**src/rtl/midi_pkg.sv**
```systemverilog
// Shared MIDI constants, parser state encoding and message types.
package midi_pkg;

  localparam logic [3:0] NOTE_OFF = 4'h8;
  localparam logic [3:0] NOTE_ON  = 4'h9;
  localparam logic [3:0] POLY_AT  = 4'hA;
  localparam logic [3:0] CTRL     = 4'hB;
  localparam logic [3:0] PROG     = 4'hC;
  localparam logic [3:0] CHAN_AT  = 4'hD;
  localparam logic [3:0] PITCH    = 4'hE;

  localparam logic [7:0] SYS_EX    = 8'hF0;
  localparam logic [7:0] SYS_MTC   = 8'hF1;
  localparam logic [7:0] SYS_SPP   = 8'hF2;
  localparam logic [7:0] SYS_SONG  = 8'hF3;
  localparam logic [7:0] SYS_TUNE  = 8'hF6;
  localparam logic [7:0] SYS_EOX   = 8'hF7;
  localparam logic [7:0] SYS_CLOCK = 8'hF8;

  typedef enum logic [1:0] {
    ST_IDLE,
    ST_WAIT_D1,
    ST_WAIT_D2,
    ST_SYSEX
  } state_t;

  typedef logic [1:0] len_t;

endpackage

```
**src/rtl/midi_len_decode.sv**
```systemverilog
// Status byte -> data length and class flags. Purely combinational.
module midi_len_decode
  import midi_pkg::*;
(
  input  logic [7:0] status,
  output len_t       len,
  output logic       is_sys_common,
  output logic       is_realtime
);

  always_comb begin
    len           = 2'd0;
    is_sys_common = 1'b0;
    is_realtime   = (status >= SYS_CLOCK);
    if (status[7:4] != 4'hF) begin
      case (status[7:4])
        NOTE_OFF, NOTE_ON, POLY_AT, CTRL, PITCH: len = 2'd2;
        PROG, CHAN_AT:                           len = 2'd1;
        default:                                 len = 2'd0;
      endcase
    end else begin
      case (status)
        SYS_MTC, SYS_SONG: begin len = 2'd1; is_sys_common = 1'b1; end
        SYS_SPP:           begin len = 2'd2; is_sys_common = 1'b1; end
        default:           len = 2'd0;
      endcase
    end
  end

endmodule

```
**src/rtl/midi_msg_parser.sv**
```systemverilog
// MIDI byte stream -> complete messages with running status; real-time bypass.
// All pulses 1 cycle after the causing strobe; no backpressure, one byte per cycle.
module midi_msg_parser
  import midi_pkg::*;
#(
  parameter int BYTE_W      = 8,
  parameter bit VEL0_IS_OFF = 1'b1
) (
  input  logic              sys_clk,
  input  logic              rst,
  input  logic [BYTE_W-1:0] byte_in,
  input  logic              is_command,
  input  logic              byte_strobe,
  output logic              msg_valid,
  output logic [7:0]        msg_status,
  output logic [6:0]        msg_d1,
  output logic [6:0]        msg_d2,
  output logic              rt_valid,
  output logic [7:0]        rt_byte,
  output logic              err_pulse
);

  state_t     state;
  logic [7:0] run_status;
  len_t       run_len;
  logic       run_sys;
  logic       fresh;
  logic [6:0] d1_q;

  len_t       len;
  logic       is_sys;
  logic       is_rt;
  logic [7:0] d2_status;

  midi_len_decode u_len (
    .status        (byte_in),
    .len           (len),
    .is_sys_common (is_sys),
    .is_realtime   (is_rt)
  );

  // Zero-velocity Note-On is reported as Note-Off; running status is unaffected.
  always_comb begin
    d2_status = run_status;
    if (VEL0_IS_OFF && run_status[7:4] == NOTE_ON && byte_in[6:0] == 7'd0)
      d2_status = {NOTE_OFF, run_status[3:0]};
  end

  always_ff @(posedge sys_clk) begin
    if (rst) begin
      state      <= ST_IDLE;
      run_status <= '0;
      run_len    <= '0;
      run_sys    <= 1'b0;
      fresh      <= 1'b0;
      d1_q       <= '0;
      msg_valid  <= 1'b0;
      msg_status <= '0;
      msg_d1     <= '0;
      msg_d2     <= '0;
      rt_valid   <= 1'b0;
      rt_byte    <= '0;
      err_pulse  <= 1'b0;
    end else begin
      msg_valid <= 1'b0;
      rt_valid  <= 1'b0;
      err_pulse <= 1'b0;
      if (byte_strobe) begin
        if (is_command && is_rt) begin
          rt_valid <= 1'b1;
          rt_byte  <= byte_in;
        end else if (is_command) begin
          // A status cutting into an unfinished message is an error, then taken normally.
          err_pulse  <= (state == ST_WAIT_D2) || (state == ST_WAIT_D1 && fresh);
          run_status <= byte_in;
          run_len    <= len;
          run_sys    <= is_sys;
          fresh      <= 1'b1;
          if (len != 2'd0) begin
            state <= ST_WAIT_D1;
          end else begin
            state <= ST_IDLE;
            if (byte_in == SYS_EX) begin
              state <= ST_SYSEX;
            end else if (byte_in == SYS_TUNE) begin
              msg_valid  <= 1'b1;
              msg_status <= byte_in;
              msg_d1     <= '0;
              msg_d2     <= '0;
            end
          end
        end else begin
          case (state)
            ST_IDLE: err_pulse <= 1'b1;
            ST_WAIT_D1: begin
              d1_q  <= byte_in[6:0];
              fresh <= 1'b0;
              if (run_len == 2'd1) begin
                msg_valid  <= 1'b1;
                msg_status <= run_status;
                msg_d1     <= byte_in[6:0];
                msg_d2     <= '0;
                state      <= run_sys ? ST_IDLE : ST_WAIT_D1;
              end else begin
                state <= ST_WAIT_D2;
              end
            end
            ST_WAIT_D2: begin
              msg_valid  <= 1'b1;
              msg_status <= d2_status;
              msg_d1     <= d1_q;
              msg_d2     <= byte_in[6:0];
              state      <= run_sys ? ST_IDLE : ST_WAIT_D1;
            end
            default: ;
          endcase
        end
      end
    end
  end

endmodule

```
**config.mk**
```make
export PLATFORM = ihp-sg13g2
export DESIGN_NAME = midi_msg_parser
export DESIGN_NICKNAME = d
export VERILOG_FILES = /design/src/rtl/midi_pkg.sv /design/src/rtl/midi_len_decode.sv /design/src/rtl/midi_msg_parser.sv
export SDC_FILE = /design/constraint.sdc
export NUM_CORES = 1
export LEC_CHECK = 0
export ABC_AREA = 1
export BUFFER_PORTS_ARGS = -buffer_cell sg13g2_buf_2
export CAP_MARGIN = 20
export CORE_MARGIN = 18
export CORE_UTILIZATION = 60
export CTS_BUF_LIST = sg13g2_buf_8
export DETAILED_ROUTE_END_ITERATION = 10
export MAX_ROUTING_LAYER = Metal4
export PLACE_DENSITY = 0.88
export SETUP_SLACK_MARGIN = 0.02
export SLEW_MARGIN = 20
export SYNTH_ARGS = -nofsm -noshare
export SYNTH_HDL_FRONTEND = slang
export SYNTH_HIERARCHICAL = 1
export SYNTH_SLANG_ARGS = --single-unit
```
**constraint.sdc**
```tcl
create_clock -name sys_clk -period 1.6 [get_ports sys_clk]
set_input_delay 0.16 -clock sys_clk [delete_from_list [all_inputs] [get_ports sys_clk]]
set_output_delay 0.16 -clock sys_clk [all_outputs]
set_load 0.02 [all_outputs]
```
Word level (Yosys, flattened, before mapping)
Cells that the tools add are included.
{"block": "word_totals", "output_inout_bits": 33, "reg_bits": 54, "word_cells": 97, "inputBits": 12}
{"block": "classes", "muxes": 38, "reduce_logical": 21, "magnitude_cmp": 1, "bitwise_logic": 3, "eq_ne": 21}
{"cell": "$mux 7", "n": 7}
{"cell": "$mux 8", "n": 6}
{"cell": "$eq 8x8->1 const B", "n": 5}
{"cell": "$eq 4x4->1 const B", "n": 8}
{"cell": "$pmux 7 s2", "n": 2}
{"cell": "$pmux 8 s2", "n": 1}
{"cell": "$mux 1", "n": 13}
{"cell": "$pmux 2 s2", "n": 3}
{"cell": "$mux 2", "n": 5}
{"cell": "$reduce_and 3->1", "n": 3}
{"cell": "$ge 8x8->1 const B", "n": 1}
{"cell": "$logic_not 7->1", "n": 1}
{"cell": "$reduce_and 7->1", "n": 1}
{"cell": "$reduce_or 2->1", "n": 3}
{"cell": "$reduce_or 3->1", "n": 2}
{"cell": "$reduce_or 5->1", "n": 1}
{"cell": "$eq 2x1->1 const B", "n": 2}
{"cell": "$ne 2x2->1 const B", "n": 2}
{"cell": "$ne 4x4->1 const B", "n": 1}
{"cell": "$reduce_and 4->1", "n": 1}
{"cell": "$reduce_bool 2->1", "n": 2}
{"cell": "$logic_and 1x1->1", "n": 3}
{"cell": "$ne 3x2->1 const B", "n": 1}
{"cell": "$not 1->1", "n": 3}
{"cell": "7 further kinds", "n": 7}

Depth between registers and ports, before layout
Gate-level depths: netlist of the first run.
{"block": "depth", "word_depth": 7, "mapped_depth": 13, "mapped_depth_nobuf": 12}

By module
The synthesis of the first run kept the hierarchy.
{"module": "midi_msg_parser", "cells_per_inst": 345, "n_inst": 1, "area_each_um2": 5022.2, "seq_area_each_um2": 2645.4}
{"module": "midi_len_decode", "cells_per_inst": 16, "n_inst": 1, "area_each_um2": 137.9, "seq_area_each_um2": 0.0}

Least setup slack after synthesis of the first run
No wires, ideal clock.
{"block": "synth_timing", "path_type": "input to register", "from": "input port byte_in[7]", "to": "register msg_d1[3]", "path_stages": 12, "setup_time_ns": 0.118, "t_arrival_ns": 1.016, "n_path_buf": 2, "setup_slack_ns": 0.466, "required_ns": 1.482, "cell_sequence": "nand2_2 -> nor2_2 -> nand2_2 -> o21ai_1 -> nor3_2 -> nand3_1 -> nand3_1 -> nor2b_2 -> buf_8 -> buf_8 -> nand2_1 -> nor2b_1"}
{"block": "synth_between", "elab_chain_cells": 7, "word_cells_on_any_way": 27, "cone_classes": "1 x order compare; 16 x eq/ne; 3 x mux; 1 x bitwise; 6 x reduce/logical"}
{"item": "start, declared", "line": "midi_msg_parser.sv:11", "text": "input logic [BYTE_W-1:0] byte_in,"}
{"item": "$eq 4x4->1 or $eq 8x8->1 (tied branches)", "line": "midi_len_decode.sv:16, midi_len_decode.sv:22"}
{"item": "$reduce_or 5->1, or another cell as far along", "line": "midi_len_decode.sv:16", "text": "case (status[7:4])"}
{"item": "$pmux 2 s2 (on tied branches)", "line": "midi_len_decode.sv:16, midi_len_decode.sv:22"}
{"item": "$mux 2 (*)", "line": "midi_len_decode.sv:15", "text": "if (status[7:4] != 4'hF) begin"}
{"item": "via len[0]", "line": "midi_msg_parser.sv:30", "text": "len_t len;"}
{"item": "$reduce_bool 2->1 (*)", "line": "midi_msg_parser.sv:79", "text": "if (len != 2'd0) begin"}
{"item": "$ne 2x2->1 (no line) (*)"}
{"item": "$reduce_and 7->1 (no line) (*)"}
{"item": "end signal, assigned", "line": "midi_msg_parser.sv:101", "text": "msg_d1 <= byte_in[6:0];"}
{"item": "end signal, assigned", "line": "midi_msg_parser.sv:111", "text": "msg_d1 <= d1_q;"}
{"item": "end, declared", "line": "midi_msg_parser.sv:16", "text": "output logic [6:0] msg_d1,"}
The timed path passes the listed nets; every way through them passes the cells marked *.
A chain may end at the register's enable or synchronous reset.

Worst setup path after layout of the first run
{"block": "layout_timing", "from": "input port byte_in[4]", "to": "register msg_d1[2]"}
Same word-level chain as after synthesis.

==> impl_metrics.py, run 1 <==
metrics = {
    "logic_synthesis": {
        "synth_comb_area_leader": "simple AND/OR/NAND/NOR gates",
        "ys_types": 24,
        "muxShareOfSynthArea_pct": 0,
        "syn_inst": 361,
        "synth.avg_cell_area_um2": 14.3,
        "synth-simple-area-share_pct": 24.1,
        "synth_xor_area_share_pct": 0.281,
        "syn_area_um2": 5160,
        "synth-main-ff-cell": "dfrbpq_1",
        "yosysSeqAreaShare_pct": 51.3,
        "ys_seq_elements": 54,
        "synth_compound_area_share_pct": 15.3,
        "yosysWarnings": 4,
    },
    "final_layout": {
        "finalCoreUtilization_pct": 74.2,
        "final_common_cell": "nand2_1",
        "fillCellCount": 408,
        "mostFrequentLayoutCells": "nand2_1, nor2_1, dfrbpq_1, tiehi, buf_2",
        "drive_above_1_share_pct": 14.6,
        "area_delta_synth_final_pct": 20.2,
        "multi_input_comb_area_um2": 2050,
        "layout.nets": 498,
        "diodes": 0,
        "regArea_um2": 2650,
    },
    "timing": {
        "worst_slack_ns": 0.214,
        "slew-limit-headroom_pct": 89.7,
        "rsz0062_at_grt": "no",
        "period_share_pct": 86.6,
        "hold_viol_final": 0,
        "maxSlewViolCount": 0,
        "skew_ns": 0.00385,
        "drv_fanout": 0,
        "finalSetupViolCount": 0,
        "worst_pin_slew_ns": 0.258,
        "setup_tns_ns": 0,
        "fin_crit_ns": 1.39,
        "fmax_mhz": 722,
    },
    "routing": {
        "routedWlPerCell_um": 19.7,
        "avgViaCountPerCell": 5.23,
        "wl_metal4_um": 371,
        "drtIter0Drc": 158,
        "ant_nets": 0,
        "wl_metal3_mm": 4.09,
        "wl_metal2_mm": 5.10,
        "vias": 2541,
        "drc_errors": 0,
        "totalWireLength_mm": 9.57,
        "first_pass_iters": 4,
    },
    "clocking": {
        "clock_tree.buffer_depth": 2,
        "cts_tree": "built",
        "postCtsHoldBufs": 0,
        "cts_buffers": 9,
        "cts_post_setup_buffers_inserted": 0,
        "clock_latency_ns": 0.17,
        "htreeDepth": 3,
        "cts.sinks": 54,
        "cts_root_buffer": "buf_8",
        "path_clk_slew_ns": 0.03,
        "ctsResizeCount": 0,
    },
    "power_and_ir_drop": {
        "power.internal_mw": 2.38,
        "p_per_area_nw_per_um2": 462,
        "leakage_nw": 163,
        "p_sw_share_pct": 16.9,
        "clock_power_share_pct": 25.4,
        "vdd_drop_max_v": 0.00429,
        "p_comb_share_pct": 8.1,
        "share_seq_of_total_power_pct": 66.5,
        "p_sw_mw": 0.485,
    },
    "floorplan": {
        "die_w_um": 129,
        "initial_utilization_pct": 61.7,
        "num_io_pins": 45,
        "die_h_um": 129,
        "fp.dieArea_um2": 16600,
        "nWellTaps": 0,
        "rows": 24,
        "core_um2": 8360,
    },
    "setup_path": {
        "arrival_ns": 1.44,
        "crit_type": "in -> reg",
        "path_max_fanout": 7,
        "r2r_cells": 9,
        "cp-start-kind": "input port",
        "endpoint_kind": "flop",
        "crit_required_ns": 1.65,
        "rr_startpoint": "state[0]",
        "rrSetupSlack_ns": 0.31,
        "r2r_end": "msg_d1[2]",
        "startpoint": "byte_in[4]",
        "critPathCapture": "msg_d1[2]",
    },
    "global_route": {
        "antenna_found_initial": 0,
        "grt_pass1_wl_mm": 15.6,
        "grt_max_degree": 9,
        "grt_overflow_total": 0,
        "grt_pass1_vias": 2581,
        "track_usage_pct": 11.8,
    },
    "place": {
        "place_hpwl_mm": 7.74,
        "portBuffers": 44,
        "dp_worst_setup_slack_ns": 0.0570,
        "gp_congestion": 0.643,
    },
    "run_status": {
        "outcome": "complete, no violations",
    },
    "job": {
        "cap_violations": 0,
    },
    "min_path": {
        "hold_path_class": "in -> reg",
    },
}
how the worst min path moves through the flow:
stage / slack [ns] / start / endpoint / depth (start not counted)
6_report: 0.13 / rst / fresh / 2
3_5_place_dp: 0.28 / d1_q[1] / d1_q[1] / 2
5_1_grt: 0.11 / rst / fresh / 2
4_1_cts: 0.12 / rst / fresh / 2
2_1_floorplan: 0.21 / rst / fresh / 1
3_3_place_gp: 0.28 / d1_q[2] / d1_q[2] / 2
power groups by stage:
| stage | logic, mW | clock network (mW) | registers, mW |
|---|---|---|---|
| floorplan | 0.145 | 0 | 1.93 |
| global placement | 0.221 | 0 | 1.92 |
| detailed placement | 0.228 | 0 | 1.92 |
| CTS | 0.230 | 0.750 | 1.90 |
| global route | 0.263 | 0.797 | 1.91 |
| finish | 0.233 | 0.728 | 1.90 |
state kept, by name, summed over array words and instances (netlist names):
name and count:
d1_q 7, msg_d2 7, run_status 8, run_len 2, state 2, err_pulse 1, msg_valid 1, rt_valid 1
msg_status 8, msg_d1 7, rt_byte 8, run_sys 1, fresh 1
metal layers:
metal | share of wire (%) | vias up | track usage (%)
Metal1 | - | 1379 | -
Metal2 | 53 | 1096 | 22.5
Metal3 | 43 | 66 | 12.6
Metal4 | 3.9 | 0 | 0.204
Metal5 | 0 | - | -
final cells by class:
| type | instances | area share [%] |
|---|---|---|
| Clock buffer | 9 | 3.42 |
| Clock inverter | 2 | 0.176 |
| Inverter | 40 | 3.63 |
| Multi-Input combinational cell | 247 | 33.0 |
| Sequential cell | 54 | 42.7 |
| Tie cell | 54 | 6.32 |
| Timing Repair Buffer | 80 | 10.8 |
through the flow:
step                area, um^2  hold WS, ns  cells  power, mW
floorplan                 5540        0.213    414       2.07
global placement          5980        0.278    475       2.14
detailed placement        5980        0.281    475       2.15
CTS                       6200        0.117    486       2.88
global route              6200        0.111    486       2.97
finish                    6200        0.129    486       2.87
synth_stat cells (2+ instances only):
cell type	count	area share (%)
nand2_1	73	10
nor2_2	3	0.63
nand3_1	8	1.4
dfrbpq_1	54	51
nor2b_1	5	0.88
nand2_2	6	1.3
a21oi_1	47	8.3
buf_8	6	2.7
nor2_1	56	7.9
buf_1	13	1.8
inv_1	38	4.0
o21ai_1	39	6.9
and2_1	2	0.35
worst max-delay path: stages:
cell     delay [ns]
buf_2          0.11
nand2_2        0.07
nor2_2         0.10
nand2_2        0.07
o21ai_1        0.18
nor3_2         0.08
nand3_1        0.05
nand3_1        0.09
nor2b_2        0.14
buf_2          0.15
buf_2          0.12
nor2_1         0.05
nor2_1         0.06
logic make-up (layout without fill, tap and decap cells):
family	count (synthesis)	in the layout
AOI/OAI and AO/OA	87	87
xor gates and xnor gates	1	1
buffers and inverters	59	131
DFF	54	54
other	1	54
and+or+nand+nor	159	159
(Power assumes the default switching activity.)
==> inputs of run 2 (changes only) <==
- ABC_AREA: 1 -> unset
==> run 2 against run 1 <==
Net effect:
- area after synthesis up 0.56%
- wire length shrank 1.9%
- clock power about the same
- die area is 0.41% higher
- utilization fell by 0.17 points
==> impl_metrics.py, run 2 <==
metrics = {
    "final_layout": {
        "diodes": 0,
        "drive_above_1_share_pct": 15.1,
        "mostFrequentLayoutCells": "nand2_1, dfrbpq_1, tiehi",
        "finalCoreUtilization_pct": 74.0,
        "final_common_cell": "nand2_1",
        "area_delta_synth_final_pct": 19.9,
        "top_regs": "msg_status x8, rt_byte x8, run_status x8",
        "layout.nets": 442,
    },
    "logic_synthesis": {
        "synth.largest_area_cell": "dfrbpq_1",
        "syn_area_um2": 5190,
        "synth.avg_cell_area_um2": 16.8,
        "muxShareOfSynthArea_pct": 10.2,
        "syn_inst": 308,
        "synthTopCellsByCount": "nand2_1, dfrbpq_1, a21oi_1",
        "synth-simple-area-share_pct": 23.8,
        "synth_top_area_share_pct": 51.0,
        "synth_compound_area_share_pct": 9.86,
        "ys_types": 31,
        "synth-main-ff-cell": "dfrbpq_1",
        "synth_comb_area_leader": "simple AND/OR/NAND/NOR gates",
        "yosysWarnings": 4,
        "ys_seq_elements": 54,
        "synth_most_common_cell": "nand2_1",
        "ys_top_cells_by_area": "dfrbpq_1, mux2_1, nand2_1",
        "yosysSeqAreaShare_pct": 51.0,
        "synth_xor_area_share_pct": 0,
    },
    "min_path": {
        "hold_start": "byte_in[4]",
        "holdPathEnd": "d1_q[4]",
        "hold_path_class": "in -> reg",
        "min_path_cells": 3,
    },
    "setup_path": {
        "r2r_cells": 6,
        "crit_required_ns": 1.66,
        "rr_startpoint": "state[0]",
        "cp_num_buf_inv": 1,
        "path_max_fanout": 6,
        "cp_cell_sequence": "nor2b_2, a21oi_2, o21ai_1, nand4_1, buf_1, mux2_1",
        "cp-start-kind": "flop",
        "startpoint": "state[0]",
        "crit_slowest_cell": "nand4_1",
        "endpoint_kind": "flop",
        "rrSetupSlack_ns": 0.25,
        "cp_top_family": "simple AND/OR/NAND/NOR gates",
        "arrival_ns": 1.41,
        "r2r_end": "msg_d2[3]",
        "crit_type": "reg -> reg",
        "slowest_delay_ns": 0.25,
    },
    "timing": {
        "hold_viol_final": 0,
        "worst_pin_slew_ns": 0.283,
        "skew_ns": 0.00312,
        "period_share_pct": 84.5,
        "fin_crit_ns": 1.35,
        "worst_slack_ns": 0.248,
        "fmax_mhz": 739,
        "rsz0062_at_grt": "no",
        "hold_slack_ns": 0.217,
        "finalSetupViolCount": 0,
        "slew-limit-headroom_pct": 88.7,
        "setup_tns_ns": 0,
        "maxSlewViolCount": 0,
        "drv_fanout": 0,
    },
    "clocking": {
        "htreeDepth": 3,
        "cts_tree": "built",
        "cts_buffers": 9,
        "clock_latency_ns": 0.18,
        "postCtsHoldBufs": 0,
        "cts_root_buffer": "buf_8",
        "cts.sinks": 54,
        "clock_tree.buffer_depth": 2,
        "ctsResizeCount": 0,
        "path_clk_slew_ns": 0.03,
        "cts_post_setup_buffers_inserted": 0,
    },
    "routing": {
        "ant_nets": 0,
        "routedWlPerCell_um": 21.8,
        "vias": 2377,
        "first_pass_iters": 4,
        "drtIter0Drc": 130,
        "totalWireLength_mm": 9.38,
        "avgViaCountPerCell": 5.53,
        "drc_errors": 0,
    },
    "floorplan": {
        "nWellTaps": 0,
        "die_w_um": 129,
        "initial_utilization_pct": 61.7,
        "die_h_um": 129,
        "core_um2": 8400,
        "rows": 24,
        "num_io_pins": 45,
        "fp.dieArea_um2": 16600,
    },
    "run_status": {
        "outcome": "complete, no violations",
    },
    "global_route": {
        "grt_max_degree": 9,
        "grt_overflow_total": 0,
        "track_usage_pct": 11.6,
        "grt_pass1_wl_mm": 15.2,
        "grt_pass1_vias": 2496,
        "antenna_found_initial": 0,
    },
    "power_and_ir_drop": {
        "p_per_area_nw_per_um2": 449,
        "leakage_nw": 167,
        "vdd_drop_max_v": 0.00704,
    },
    "place": {
        "gp_congestion": 0.580,
        "place_hpwl_mm": 7.38,
        "portBuffers": 44,
        "dp_worst_setup_slack_ns": 0.0720,
    },
    "job": {
        "cap_violations": 0,
    },
}
## run 2: per-layer routing
layer	part of all wire, %	routed length [um]	global-route usage (%)
Metal2	53	4960	21.8
Metal4	3.5	333	0
Metal3	44	4090	12.6
Metal5	0	0	-
## run 2: kinds of logic (layout without fill, tap and decap cells)
group	count (synthesis)	after routing
flops	54	54
other cells	1	54
mux	29	29
simple gates	145	145
buf+inv	25	94
compound gates	54	54
## run 2: worst reg2reg max path, delay by kind of cell, from the launching register on
kind,cells,stage delay (ns)
AO/OA/AOI/OAI,2,0.21
buffers and inverters,1,0.20
flip-flops,1,0.24
multiplexers,1,0.16
AND/OR/NAND/NOR,2,0.43
## run 2: cell type report
| type | instances | area (um^2) |
|---|---|---|
| multi-input cells | 228 | 2280 |
| flip-flops and latches | 54 | 2650 |
| clock buffers | 9 | 212 |
| tie cells | 54 | 392 |
| inverters | 6 | 32.7 |
| clock inverters | 2 | 10.9 |
| fillers | 394 | 2180 |
| repair buffers | 77 | 650 |
## run 2: power breakdown
| part | internal [mW] | switching (mW) |
|---|---|---|
| clock | 0.417 | 0.313 |
| sequential | 1.86 | 0.0105 |
| combinational | 0.0716 | 0.120 |
| total | 2.35 | 0.443 |
## run 2: worst max-delay path by stage
stage                     slack, ns         to  cells after the start
after floorplan                0.41  msg_d1[0]                      9
after global routing           0.12  msg_d2[3]                      6
after CTS                      0.24  msg_d2[3]                      6
final                          0.25  msg_d2[3]                      6
after detailed placement       0.07  msg_d2[3]                      9
after global placement         0.11  msg_d2[1]                      9
## run 2: through the flow
stage	std cells	power [mW]	cell area, um^2
after floorplan	361	2.01	5570
after global placement	419	2.07	6000
after detailed placement	419	2.07	6000
after CTS	430	2.81	6220
after global routing	430	2.88	6220
final	430	2.79	6220
==> inputs of run 3 (changes only) <==
- CORE_UTILIZATION: 60 -> 58
- PLACE_DENSITY: 0.88 -> 0.86
- clock period: 1.6 -> 1.3 ns (I/O delays scaled with it)
==> run 3 against run 2 <==
Net effect:
- die area rose by 2.5%
- utilization rose by 1.5 points
- wire length rose by 4.9%
- total power rose by 24%
- flip-flop and latch count unchanged
- critical path depth grew 4
- worst setup slack worse by 0.18 ns
- worst hold slack got worse by 0.063 ns
- clock power rose by 24%
- clock skew grew 0.00068 ns
- largest power group unchanged
==> impl_metrics.py, run 3 (same netlist as run 2, synthesis figures left out) <==
metrics = {
    "run_status": {
        "outcome": "complete, no violations",
    },
    "floorplan": {
        "die_w_um": 131,
        "rows": 24,
        "core_um2": 8530,
        "initial_utilization_pct": 60.8,
        "die_h_um": 131,
        "nWellTaps": 0,
        "fp.dieArea_um2": 17100,
        "num_io_pins": 45,
    },
    "setup_path": {
        "crit_type": "in -> reg",
        "r2r_end": "msg_d2[6]",
        "rr_startpoint": "state[0]",
        "cp-start-kind": "input port",
        "crit_slowest_cell": "and4_1",
        "arrival_ns": 1.29,
        "endpoint_kind": "flop",
        "startpoint": "byte_in[5]",
        "cp_cell_sequence": "buf_2, and4_1, nand2_2, o21ai_1, buf_1, o21ai_1, nand4_1, buf_4, buf_1, mux2_1",
        "slowest_delay_ns": 0.18,
        "path_max_fanout": 7,
        "rrSetupSlack_ns": 0.11,
        "r2r_cells": 7,
        "cp_num_buf_inv": 4,
        "crit_required_ns": 1.36,
        "cp_top_family": "buffers and inverters",
    },
    "clocking": {
        "path_clk_slew_ns": 0.03,
        "cts_root_buffer": "buf_8",
        "cts.sinks": 54,
        "clock_latency_ns": 0.18,
        "cts_buffers": 9,
        "cts_tree": "built",
        "htreeDepth": 3,
        "clock_tree.buffer_depth": 2,
        "postCtsHoldBufs": 0,
    },
    "final_layout": {
        "diodes": 0,
        "top_regs": "msg_status x8, rt_byte x8, run_status x8",
        "area_delta_synth_final_pct": 24.2,
        "drive_above_1_share_pct": 15.4,
        "finalCoreUtilization_pct": 75.5,
        "layout.nets": 468,
        "final_common_cell": "nand2_1",
        "mostFrequentLayoutCells": "nand2_1, tiehi, dfrbpq_1",
    },
    "timing": {
        "worst_pin_slew_ns": 0.300,
        "finalSetupViolCount": 0,
        "hold_viol_final": 0,
        "skew_ns": 0.00380,
        "drv_fanout": 0,
        "maxSlewViolCount": 0,
        "fmax_mhz": 809,
        "fin_crit_ns": 1.24,
        "period_share_pct": 95.1,
        "worst_slack_ns": 0.0634,
        "slew-limit-headroom_pct": 88.0,
    },
    "place": {
        "place_hpwl_mm": 7.79,
        "portBuffers": 44,
        "dp_worst_setup_slack_ns": -0.0444,
        "gp_congestion": 0.587,
    },
    "power_and_ir_drop": {
        "p_per_area_nw_per_um2": 537,
        "share_seq_of_total_power_pct": 66.5,
        "p_comb_share_pct": 7.3,
        "p_sw_mw": 0.557,
        "clock_power_share_pct": 26.2,
        "vdd_drop_max_v": 0.00611,
        "p_sw_share_pct": 16.1,
        "power.internal_mw": 2.90,
        "leakage_nw": 163,
    },
    "min_path": {
        "hold_path_class": "in -> reg",
        "holdPathEnd": "rt_byte[6]",
        "hold_start": "byte_in[6]",
        "min_path_cells": 3,
    },
    "routing": {
        "ant_nets": 0,
        "totalWireLength_mm": 9.84,
        "first_pass_iters": 4,
        "vias": 2456,
        "drc_errors": 0,
        "avgViaCountPerCell": 5.39,
        "routedWlPerCell_um": 21.6,
        "drtIter0Drc": 146,
    },
    "global_route": {
        "antenna_found_initial": 0,
        "track_usage_pct": 11.3,
        "grt_max_degree": 9,
        "grt_pass1_vias": 2485,
        "grt_overflow_total": 0,
        "grt_pass1_wl_mm": 15.6,
    },
    "job": {
        "cap_violations": 0,
    },
}
-- run 3: cell types whose count changed in the layout (fill, tap and decap cells not counted) --
cell,previous run,this run
buf_1,30,52
buf_4,1,3
buf_2,46,47
buf_8,9,10
dfrbpq_1,54,53
dfrbpq_2,0,1
-- run 3: worst max path at each step --
| stage | to | slack, ns | cells past startpoint |
|---|---|---|---|
| after floorplan | msg_d1[0] | 0.14 | 9 |
| after global placement | msg_status[2] | -0.006 | 10 |
| after detailed placement | msg_d2[6] | -0.04 | 10 |
| after CTS | msg_d2[6] | 0.03 | 7 |
| after global routing | msg_status[4] | -0.01 | 10 |
| final | msg_status[4] | 0.06 | 10 |
-- run 3: worst register-to-register path, stage by stage, from the launching register on --
cell and delay (ns):
dfrbpq_2 0.21, nor2b_2 0.14, a21oi_2 0.08, o21ai_1 0.12
nand4_1 0.15, buf_4 0.14, buf_1 0.09, mux2_1 0.14
-- run 3: stage by stage --
step | instance area [um^2] | std cells | power, mW | hold slack (ns) | TNS (ns)
finish | 6440 | 456 | 3.46 | 0.154 | 0
global route | 6440 | 456 | 3.57 | 0.155 | -0.0468
CTS | 6410 | 452 | 3.48 | 0.148 | 0
detailed placement | 6180 | 440 | 2.57 | 0.293 | -0.617
global placement | 6180 | 440 | 2.56 | 0.287 | -0.0740
floorplan | 5570 | 361 | 2.47 | 0.236 | 0
-- run 3: layout make-up --
class | instances | area (um^2)
inverters | 6 | 32.7
tie cells | 54 | 392
fillers | 390 | 2090
clock inverters | 2 | 10.9
multi-input cells | 228 | 2280
clock buffers | 9 | 212
flip-flops and latches | 54 | 2650
repair buffers | 103 | 871
-- run 3: metal layers --
metal	wire, um	up-vias	track usage (%)	part of all wire, %
Metal2	5450	1066	22.1	55
Metal1	-	1318	-	-
Metal5	0	-	-	0
Metal3	4020	72	11.4	41
Metal4	365	0	0.330	3.7
-- run 3: repair_timing --
item	4_1_cts	5_1_grt
gates resized for setup	0	1
pin swaps	1	2
hold endpoints to repair	0	0
setup endpoints to repair	4	20
setup buffers	1	4
-- run 3: power by group through the flow --
stage	clock [mW]	sequential (mW)	combinational, mW
6_report	0.906	2.30	0.253
3_5_place_dp	0	2.32	0.243
2_1_floorplan	0	2.32	0.151
4_1_cts	0.930	2.30	0.246
5_1_grt	0.983	2.30	0.280
3_3_place_gp	0	2.32	0.236
